==> src/rtl/multicycle_controller.sv <==
// Five-state multicycle CPU control FSM (FETCH/DECODE/EXECUTE/MEMORY/WRITEBACK).
// Optional MEMORY wait timeout is enabled by defining MEM_TIMEOUT_EN.
module multicycle_controller #(
    parameter int TIMEOUT_CYCLES = 15
) (
    input  logic       clk,
    input  logic       reset,
    input  logic [6:0] opcode,
    input  logic       br_taken,
    input  logic       mem_ready,
    output logic       pc_wr,
    output logic       ir_wr,
    output logic       reg_wr,
    output logic       alu_op,
    output logic       sel_A,
    output logic       sel_B,
    output logic       pc_sel,
    output logic [1:0] wb_sel,
    output logic       cs,
    output logic       wr,
    output logic       illegal,
    output logic       mem_err,
    output logic [2:0] dbg_state
);

    if (TIMEOUT_CYCLES < 1 || TIMEOUT_CYCLES > 255) begin : g_bad_timeout
        $error("TIMEOUT_CYCLES must be in 1..255");
    end

    typedef enum logic [2:0] {
        S_FETCH     = 3'd0,
        S_DECODE    = 3'd1,
        S_EXECUTE   = 3'd2,
        S_MEMORY    = 3'd3,
        S_WRITEBACK = 3'd4
    } state_t;

    localparam logic [6:0] OP_R      = 7'b0110011;
    localparam logic [6:0] OP_I      = 7'b0010011;
    localparam logic [6:0] OP_LOAD   = 7'b0000011;
    localparam logic [6:0] OP_STORE  = 7'b0100011;
    localparam logic [6:0] OP_BRANCH = 7'b1100011;
    localparam logic [6:0] OP_JAL    = 7'b1101111;
    localparam logic [6:0] OP_JALR   = 7'b1100111;

    state_t     r_state;
    logic [6:0] r_opcode;

    logic w_legal;
    logic w_is_i, w_is_load, w_is_store, w_is_branch, w_is_jal, w_is_jalr;
    logic w_timeout;

    // Legality is judged on the live opcode in DECODE; later states use the latched copy.
    assign w_legal = (opcode == OP_R)      || (opcode == OP_I)      ||
                     (opcode == OP_LOAD)   || (opcode == OP_STORE)  ||
                     (opcode == OP_BRANCH) || (opcode == OP_JAL)    ||
                     (opcode == OP_JALR);

    assign w_is_i      = (r_opcode == OP_I);
    assign w_is_load   = (r_opcode == OP_LOAD);
    assign w_is_store  = (r_opcode == OP_STORE);
    assign w_is_branch = (r_opcode == OP_BRANCH);
    assign w_is_jal    = (r_opcode == OP_JAL);
    assign w_is_jalr   = (r_opcode == OP_JALR);

`ifdef MEM_TIMEOUT_EN
    logic [7:0] r_wait_cnt;

    // Fires on the TIMEOUT_CYCLES-th not-ready MEMORY cycle; mem_ready in that cycle wins.
    assign w_timeout = (r_state == S_MEMORY) && !mem_ready &&
                       (r_wait_cnt == 8'(TIMEOUT_CYCLES - 1));

    always_ff @(posedge clk) begin
        if (reset) begin
            r_wait_cnt <= '0;
        end else if ((r_state == S_MEMORY) && !mem_ready && !w_timeout) begin
            r_wait_cnt <= r_wait_cnt + 8'd1;
        end else begin
            r_wait_cnt <= '0;
        end
    end
`else
    assign w_timeout = 1'b0;
`endif

    always_ff @(posedge clk) begin
        if (reset) begin
            r_state  <= S_FETCH;
            r_opcode <= '0;
        end else begin
            case (r_state)
                S_FETCH: r_state <= S_DECODE;
                S_DECODE: begin
                    r_opcode <= opcode;
                    r_state  <= w_legal ? S_EXECUTE : S_FETCH;
                end
                S_EXECUTE: begin
                    if (w_is_load || w_is_store) begin
                        r_state <= S_MEMORY;
                    end else if (w_is_branch) begin
                        r_state <= S_FETCH;
                    end else begin
                        r_state <= S_WRITEBACK;
                    end
                end
                S_MEMORY: begin
                    if (mem_ready) begin
                        r_state <= w_is_load ? S_WRITEBACK : S_FETCH;
                    end else if (w_timeout) begin
                        r_state <= S_FETCH;
                    end
                end
                S_WRITEBACK: r_state <= S_FETCH;
                default:     r_state <= S_FETCH;
            endcase
        end
    end

    assign dbg_state = r_state;

    // Outputs decode from state; reset overrides them in the same cycle.
    always_comb begin
        pc_wr   = 1'b0;
        ir_wr   = 1'b0;
        reg_wr  = 1'b0;
        alu_op  = 1'b0;
        sel_A   = 1'b0;
        sel_B   = 1'b0;
        pc_sel  = 1'b0;
        wb_sel  = 2'b00;
        cs      = 1'b1;
        wr      = 1'b0;
        illegal = 1'b0;
        mem_err = 1'b0;
        if (!reset) begin
            case (r_state)
                S_FETCH: ir_wr = 1'b1;
                S_DECODE: begin
                    if (!w_legal) begin
                        illegal = 1'b1;
                        pc_wr   = 1'b1;
                    end
                end
                S_EXECUTE: begin
                    alu_op = 1'b1;
                    sel_B  = w_is_i || w_is_load || w_is_store || w_is_jalr;
                    sel_A  = w_is_branch || w_is_jal;
                    if (w_is_branch) begin
                        pc_wr  = 1'b1;
                        pc_sel = br_taken;
                    end
                end
                S_MEMORY: begin
                    cs = 1'b0;
                    wr = w_is_store;
                    if (mem_ready) begin
                        pc_wr = w_is_store;
                    end else if (w_timeout) begin
                        mem_err = 1'b1;
                        pc_wr   = 1'b1;
                    end
                end
                S_WRITEBACK: begin
                    reg_wr = 1'b1;
                    pc_wr  = 1'b1;
                    if (w_is_load) begin
                        wb_sel = 2'b01;
                    end else if (w_is_jal || w_is_jalr) begin
                        wb_sel = 2'b10;
                        pc_sel = 1'b1;
                    end
                end
                default: ;
            endcase
        end
    end

endmodule

==> config.mk <==
export PLATFORM = asap7
export DESIGN_NAME = multicycle_controller
export DESIGN_NICKNAME = d
export VERILOG_FILES = /design/src/rtl/multicycle_controller.sv
export SDC_FILE = /design/constraint.sdc
export NUM_CORES = 1
export LEC_CHECK = 0
export BUFFER_PORTS_ARGS = -buffer_cell BUFx2_ASAP7_75t_R
export CORE_UTILIZATION = 25
export CORNER = BC
export DETAILED_ROUTE_END_ITERATION = 10
export PLACE_DENSITY = 0.46
export SKIP_CTS_REPAIR_TIMING = 1
export SYNTH_ARGS = -nofsm -noshare
export SYNTH_HDL_FRONTEND = slang
export SYNTH_SLANG_ARGS = --single-unit
==> constraint.sdc <==
# times in ps, capacitances in fF
create_clock -name clk -period 180 [get_ports clk]
set_input_delay 27 -clock clk [delete_from_list [all_inputs] [get_ports clk]]
set_output_delay 27 -clock clk [all_outputs]
set_load 1 [all_outputs]
==> metrics.md, run 1 <==
| Metric | Value |
|---|---|
| Status | `finished with violations` |
| Failing checks | `negative setup slack` |
| Worst Path Max Fanout | `3` |
| Global placement routability congestion | `0.495` |
| Critical Path Sink Type | `primary output` |
| Ys Warns | `1` |
| DRT iter0 DRCs | `0` |
| HPWL Detailed | `194 microns` |
| Largest net degree at the start of global routing | `16` |
| Top Ports | `27` |
| Ratio of cells with drive above 1 in the final layout | `58.9%` |
| Cell Area, Synth | `9.42 sq um` |
| Syn avg cell area | `0.113 sq um` |
| Die W | `8.14 microns` |
| Worst Hold Class | `in -> reg` |
| Max-cap violations | `0` |
| Most frequent cells in the layout | `28 x BUFx3, 20 x BUFx2, 12 x NAND2x1` |
| CTS Buf Count | `3` |
| Die area | `66.2 sq um` |
| Synth Instances | `83` |
| Area delta synth->final | `56.0%` |
| Synthesized flop and latch total | `10` |
| Clock buffer depth | `2` |
| Cell variety after synth | `25` |
| Initial Util | `26.0%` |
| Clock Pin Slew Worst Setup and Hold Paths | `16 ps` |
| Commonest non-fill, non-tap cell in the layout | `BUFx3` |
| Antenna Violating Nets Remaining | `0` |
| Final Hold Fails | `0` |
| Setup WS post-layout | `-33.1 ps` |
| Number of global-route vias before repair | `880` |
| Clock skew | `1.79 ps` |
| Required time worst endpoint | `153 ps` |
| Least-Margin Pin Slew | `34.2 ps` |
| Critical Path Max Stage Delay | `49 ps` |
| Post-layout util | `40.5%` |
| Global route total overflow | `0` |
| Fmax | `4.69 GHz` |
| Final setup viols | `8` |
| DR WL/cell | `1.38 microns` |
| Simple-gate share of the synthesized area | `38.9%` |
| Largest family of logic cells by synthesized area | `simple AND/OR/NAND/NOR gates` |
| Worst setup SP type | `flop` |
| GRT Overall Usage | `4.51%` |
| Antenna cells | `0` |
| Slew Limit Fails | `0` |
| Row cnt | `22` |
| Routed WL | `238 microns` |
| DR vias | `922` |
| Syn Nets | `94` |
| Clock latency on the worst-skew pair | `29 ps` |
| Crit path kind | `reg -> out` |
| CTS Sinks | `10` |
| Adder-Cell Fraction of Synth Area | `0%` |
| Unrepaired setup endpoints after global routing | `true` |
| Crit-path cells | `INVx5 -> OR4x2 -> INVx2 -> AND4x2 -> AO221x2 -> BUFx3` |
| First-pass GRT wire length | `371 microns` |
| CTS tree | `done` |
| Number of detailed-route iterations in the first pass | `1` |
| Post-route DRC | `0` |
| Height of the chip | `8.14 microns` |
| Compound-cell area share of the yosys netlist | `19.5%` |
| CP max stage cell | `DFFHQNx1` |
| Final cycle utilization of the critical path | `118%` |
| Rel. slew slack | `89.3%` |
| CTS Root Cell | `BUFx2` |
| Core area | `36.2 sq um` |
| Register area share after synthesis | `31.0%` |
| Pwr dens | `15200 nW/um^2` |
| Final min period | `213 ps` |
| Pleak | `10.3 nW` |
| Port Buf Inserts | `25` |
| Via-to-Cell Ratio | `5.33` |
| Peak supply drop | `3.06 mV` |
| Xor/xnor share of the synthesized area | `0%` |
| Layout Nets | `141` |
| H-Tree Depth | `1` |
| Critical path data arrival time | `186 ps` |
| Setup TNS | `-127 ps` |
[worst paths after layout]
check / startpoint / endpoint / slack (ps) / cells after the start
setup / recovery: dbg_state[2]$_SDFFE_PP0P_ / pc_wr / -33 / 6
hold / removal: opcode[1] / r_opcode[1]$_SDFFE_PP0P_ / 18 / 2
setup reg to reg: r_opcode[0]$_SDFFE_PP0P_ / dbg_state[1]$_SDFFE_PP0P_ / 16 / 8
hold reg to reg: r_opcode[6]$_SDFFE_PP0P_ / r_opcode[6]$_SDFFE_PP0P_ / 62 / 2
[per-stage QoR]
stage	power [mW]	cell area (sq um)	cells	setup WS, ps	hold WS, ps
CTS	0.221	13.9	167	-34.7	16.8
floorplan	0.133	9.42	83	0.749	31.4
global route	0.232	14.7	173	-37.6	16.0
detailed placement	0.155	13.5	163	-1.22	50.8
global placement	0.155	13.5	163	0.271	50.5
finish	0.224	14.7	173	-33.1	17.7
[flip-flops by register name, indices dropped and copies added, names as in the netlist]
register	count
r_opcode	7
dbg_state	3
[cells by family (layout without fill, tap and decap cells)]
| group | Yosys count | in the layout |
|---|---|---|
| AO/OA/AOI/OAI | 16 | 16 |
| buffers and inverters | 17 | 63 |
| flip-flops | 10 | 10 |
| other | 1 | 1 |
| AND/OR/NAND/NOR | 39 | 39 |
[per-layer routing]
metal / vias to the layer above / wire length (microns) / track usage (%)
M1: 377 / - / -
M2: 469 / 94 / 9.12
M3: 53 / 108 / 8.15
M4: 23 / 16 / 1.61
M5: 0 / 19 / 3.51
M6: 0 / 0 / 0
M7: - / 0 / 0
[final cells by class]
class                           count  area [sq um]
Tap cell                           44          1.28
Clock buffer                        4         0.335
Fill cell                         216          21.5
Inverter                           13         0.671
Sequential cell                    10          2.92
Timing Repair Buffer               46          3.83
Tie cell                            1        0.0437
Multi-Input combinational cell     55          5.61
[Yosys cell counts (all sizes together)]
cell type  count  share of area (%)
OR4            3                3.4
DFFHQN        10                 31
TIELO          1               0.46
AND2           3                2.8
OA21           5                5.4
AO21           1               0.93
BUF            4                3.3
AND3           2                1.9
AND5           1                1.2
OR5            2                2.5
OAI21          1                1.2
NOR2           6                5.6
INV           13                7.0
OR3            3                2.8
AO221          1                1.7
NAND2         13                 12
OR2            1               0.93
AND4           5                5.7
OA211          7                8.7
OA22           1                1.5
[worst max-delay path: cells and delay by family, from the launching register on]
family | cells | cell delay (ps)
and+or+nand+nor | 2 | 58
AOI/OAI and AO/OA | 1 | 24
buffers and inverters | 3 | 25
DFF | 1 | 49
[power breakdown]
group | leakage, nW | total [mW] | switching, mW | internal, mW
Combinational | 8.43 | 0.0604 | 0.0275 | 0.0329
Sequential | 1.62 | 0.0965 | 0.00461 | 0.0919
Clock | 0.217 | 0.0667 | 0.0310 | 0.0357
Note: power is estimated with default switching activity, not from simulation.
==> run 2, diff against run 1 <==
CTS_BUF_LIST = BUFx16f_ASAP7_75t_R   (was not set)
==> run 2 against run 1 <==
- the flow still finishes with violations (negative setup slack)
- clock power rose to 3.0 times the previous value
- cell area up 6.3%
- combinational power up 3.5%
- register-to-register slack about the same
- die area unchanged
- count of clock-buffer cells in the layout down 1
- core utilization up 2.5 points
- global-route usage unchanged
- critical path type unchanged
- largest cell class unchanged
==> metrics.md, run 2 (same netlist as run 1, synthesis figures left out) <==
| Metric | Value |
|---|---|
| Status | `finished with violations` |
| Failing checks | `negative setup slack` |
| Fmax | `4.81 GHz` |
| Antenna cells | `0` |
| Clock Pin Slew Worst Setup and Hold Paths | `6 ps` |
| CTS Buf Count | `3` |
| Core area | `36.2 sq um` |
| Required time worst endpoint | `153 ps` |
| Height of the chip | `8.14 microns` |
| Setup WS pre-CTS | `-1.22 ps` |
| Worst setup SP type | `flop` |
| Reg2reg path depth | `8` |
| Via-to-Cell Ratio | `5.13` |
| M2 wire length | `95 microns` |
| DRT iter0 DRCs | `6` |
| Unrepaired setup endpoints after global routing | `true` |
| Clock latency on the worst-skew pair | `27 ps` |
| Row cnt | `22` |
| CTS Root Cell | `BUFx16f` |
| Least-Margin Pin Slew | `34.2 ps` |
| Largest register FFs | `7` |
| Top Ports | `27` |
| H-Tree Depth | `1` |
| Critical Path Sink Type | `primary output` |
| Design Power | `0.359 mW` |
| Area delta synth->final | `65.8%` |
| Layout Nets | `144` |
| Number of detailed-route iterations in the first pass | `3` |
| Flop2flop setup slack | `15 ps` |
| Critical path data arrival time | `181 ps` |
| DR WL/cell | `1.36 microns` |
| Routed WL | `239 microns` |
| Final Hold Fails | `0` |
| Final min period | `208 ps` |
| Hold depth | `2` |
| Crit path kind | `reg -> out` |
| GRT Overall Usage | `4.51%` |
| CTS Sinks | `10` |
| Die area | `66.2 sq um` |
| Clock buffer depth | `2` |
| Worst Path Max Fanout | `3` |
| Largest reg by FF count | `r_opcode` |
| HPWL Detailed | `194 microns` |
| Pleak | `11.4 nW` |
| Slew Limit Fails | `0` |
| Final setup viols | `6` |
| Port Buf Inserts | `25` |
| Largest net degree at the start of global routing | `16` |
| Worst Hold Class | `in -> reg` |
| Max-cap violations | `0` |
| Post-route DRC | `0` |
| Initial Util | `26.0%` |
| Die W | `8.14 microns` |
| Setup WS post-layout | `-27.7 ps` |
| Number of global-route vias before repair | `878` |
| Most frequent cells in the layout | `30 x BUFx3, 18 x BUFx2, 12 x NAND2x1` |
| M3 wire length | `109 microns` |
| Global placement routability congestion | `0.495` |
| Rel. slew slack | `89.3%` |
| DR vias | `902` |
| Commonest non-fill, non-tap cell in the layout | `BUFx3` |
| First-pass GRT wire length | `372 microns` |
| M4 WL | `15 microns` |
| Global route total overflow | `0` |
| Clock skew | `0.883 ps` |
| Pwr dens | `23000 nW/um^2` |
| Ratio of cells with drive above 1 in the final layout | `59.1%` |
| Peak supply drop | `6.32 mV` |
| Final cycle utilization of the critical path | `115%` |
| Setup TNS | `-91.1 ps` |
| Top Metal Used | `M5` |
| Antenna Violating Nets Remaining | `0` |
| CTS tree | `done` |
## run 2: cell type report
type	count	area, sq um
well taps	44	1.28
repair buffers	49	4.08
tie cells	1	0.0437
inverters	13	0.656
multi-input cells	55	5.61
clock buffers	3	0.962
flip-flops and latches	10	2.92
fillers	208	20.6
clock inverters	1	0.0583
## run 2: worst paths after layout
path | from | to
setup / recovery | dbg_state[2]$_SDFFE_PP0P_ | pc_wr
hold / removal | opcode[3] | r_opcode[3]$_SDFFE_PP0P_
setup reg to reg | r_opcode[0]$_SDFFE_PP0P_ | dbg_state[1]$_SDFFE_PP0P_
hold reg to reg | r_opcode[6]$_SDFFE_PP0P_ | r_opcode[6]$_SDFFE_PP0P_
## run 2: worst max-delay path, cell delays in order, from the launching register on
cell	delay (ps)
DFFHQNx1	47
INVx5	6
OR4x2	32
INVx2	6
AND4x2	26
AO221x2	24
BUFx3	12
## run 2: layer usage
metal | vias to the layer above | global-route usage (%)
M1 | 383 | -
M2 | 454 | 9.18
M3 | 46 | 8.25
M4 | 19 | 1.61
M5 | 0 | 3.31
M6 | 0 | 0
M7 | - | 0
## run 2: through the flow
| stage | std cells | hold WS (ps) | cell area (sq um) | utilization, % |
|---|---|---|---|---|
| floorplan | 83 | 31.4 | 9.42 | - |
| global placement | 163 | 50.5 | 13.5 | 37.3 |
| global route | 176 | 21.6 | 15.6 | 43.1 |
| detailed placement | 163 | 50.8 | 13.5 | 37.3 |
| finish | 176 | 22.0 | 15.6 | 43.1 |
| CTS | 167 | 21.7 | 14.6 | 40.1 |
## run 2: where the power goes
group / internal (mW) / switching [mW]
logic: 0.0347 / 0.0278
clock network: 0.153 / 0.0456
registers: 0.0932 / 0.00463
total: 0.281 / 0.0780
==> run 3, diff against run 2 <==
SKIP_CTS_REPAIR_TIMING = not set   (was 1)
==> run 3 against run 2 <==
- the run still ends with negative setup slack unresolved
- sequential power hardly changed
- hold slack better by 0.13 ps
- count of clock-buffer cells in the layout stayed put
- critical path type unchanged
==> metrics.md, run 3 (same netlist as run 1, synthesis figures left out) <==
| Metric | Value |
|---|---|
| Most frequent cells in the layout | `26 x BUFx3, 17 x BUFx2, 12 x NAND2x1` |
| Layout Nets | `141` |
| Critical Path Source | `dbg_state[2]$_SDFFE_PP0P_` |
| Clock latency on the worst-skew pair | `27 ps` |
| Worst Path Max Fanout | `2` |
| Die area | `66.2 sq um` |
| DRT iter0 DRCs | `6` |
| Final cycle utilization of the critical path | `115%` |
| Slew Limit Fails | `0` |
| Worst setup SP type | `flop` |
| Max-cap violations | `0` |
| Ratio of cells with drive above 1 in the final layout | `58.9%` |
| First-pass GRT wire length | `391 microns` |
| Area delta synth->final | `65.6%` |
| Post-layout util | `43.0%` |
| Largest net degree at the start of global routing | `16` |
| Pleak | `11.5 nW` |
| Clock buffer depth | `2` |
| Die W | `8.14 microns` |
| Top Ports | `27` |
| Critical path data arrival time | `180 ps` |
| Global placement routability congestion | `0.495` |
| Post-route DRC | `0` |
| Number of detailed-route iterations in the first pass | `2` |
| Final Hold Fails | `0` |
| DR WL/cell | `1.38 microns` |
| Setup WS post-layout | `-26.8 ps` |
| Rel. slew slack | `89.2%` |
| HPWL Detailed | `194 microns` |
| Antenna cells | `0` |
| Hold Startpoint | `opcode[3]` |
| Largest reg by FF count | `r_opcode` |
| Critical Path Sink Type | `primary output` |
| Routed WL | `239 microns` |
| Via-to-Cell Ratio | `5.13` |
| Worst Hold Class | `in -> reg` |
| GRT Overall Usage | `4.73%` |
| Top Metal Used | `M5` |
| Height of the chip | `8.14 microns` |
| Status | `finished with violations` |
| RR Startpoint | `r_opcode[0]$_SDFFE_PP0P_` |
| M3 wire length | `109 microns` |
| DR vias | `887` |
| Largest register FFs | `7` |
| Fmax | `4.84 GHz` |
| Crit path kind | `reg -> out` |
| M2 wire length | `92 microns` |
| H-Tree Depth | `1` |
| Required time worst endpoint | `153 ps` |
| Port Buf Inserts | `25` |
| Unrepaired setup endpoints after global routing | `true` |
| Placed Cells | `163` |
| Global route total overflow | `0` |
| CTS tree | `done` |
| Commonest non-fill, non-tap cell in the layout | `BUFx3` |
| Design Power | `0.357 mW` |
| Least-Margin Pin Slew | `34.5 ps` |
| Antenna Violating Nets Remaining | `0` |
| Final setup viols | `6` |
| Clock Pin Slew Worst Setup and Hold Paths | `6 ps` |
| Peak supply drop | `6.58 mV` |
| Failing checks | `negative setup slack` |
| Clock skew | `0.834 ps` |
| Row cnt | `22` |
| M4 WL | `18 microns` |
| CTS Buf Count | `3` |
| Final min period | `207 ps` |
| Final std cells w/o fill | `173` |
| Setup WS pre-CTS | `-1.22 ps` |
| CTS Root Cell | `BUFx16f` |
| Number of global-route vias before repair | `925` |
| Pwr dens | `22900 nW/um^2` |
| Initial Util | `26.0%` |
| CTS Sinks | `10` |
| Core area | `36.2 sq um` |
[run 3: cell count changes in the layout (fill, tap and decap cells not counted)]
cell	before	now
BUFx6f	1	3
AND3x1	2	1
BUFx2	18	17
BUFx3	30	26
AND3x4	0	1
[run 3: layout make-up]
type	instances	area (sq um)
tie cells	1	0.0437
repair buffers	46	3.95
inverters	13	0.656
fillers	197	20.6
clock buffers	3	0.962
flip-flops and latches	10	2.92
well taps	44	1.28
multi-input cells	55	5.73
clock inverters	1	0.0583
[run 3: power by group]
| part | switching (mW) | internal, mW |
|---|---|---|
| Combinational | 0.0274 | 0.0333 |
| Clock | 0.0454 | 0.153 |
| Sequential | 0.00457 | 0.0932 |
| Total | 0.0774 | 0.280 |
[run 3: worst max-delay path: stages, from the launching register on]
cell and delay [ps]:
DFFHQNx1 47, INVx5 6, OR4x2 31, INVx2 6, AND4x2 26, AO221x2 24
BUFx3 12
[run 3: what timing repair did]
item,in CTS,in global routing
endpoints found under the setup margin,8,9
setup buffers,6,0
gates resized for setup,10,4
hold buffers,0,0
pin swaps,11,3
[run 3: worst paths after layout]
| check | to | slack, ps | cells after the start |
|---|---|---|---|
| min reg2reg | r_opcode[6]$_SDFFE_PP0P_ | 62 | 2 |
| max | pc_wr | -27 | 6 |
| min | r_opcode[3]$_SDFFE_PP0P_ | 22 | 2 |
| max reg2reg | dbg_state[1]$_SDFFE_PP0P_ | 14 | 8 |
[run 3: metal layers]
| metal | GRT usage [%] | vias to the layer above |
|---|---|---|
| M6 | 0 | 0 |
| M4 | 1.55 | 19 |
| M5 | 3.31 | 0 |
| M2 | 9.57 | 445 |
| M3 | 8.92 | 46 |
| M1 | - | 377 |
| M7 | 0 | - |
[run 3: per-stage QoR]
stage | hold WS, ps | setup TNS [ps] | cell area [sq um]
after floorplan | 31.4 | 0 | 9.42
after global placement | 50.5 | 0 | 13.5
after detailed placement | 50.8 | -1.22 | 13.5
after CTS | 21.8 | -93.6 | 15.4
after global routing | 21.6 | -115 | 15.6
final | 22.1 | -89.2 | 15.6
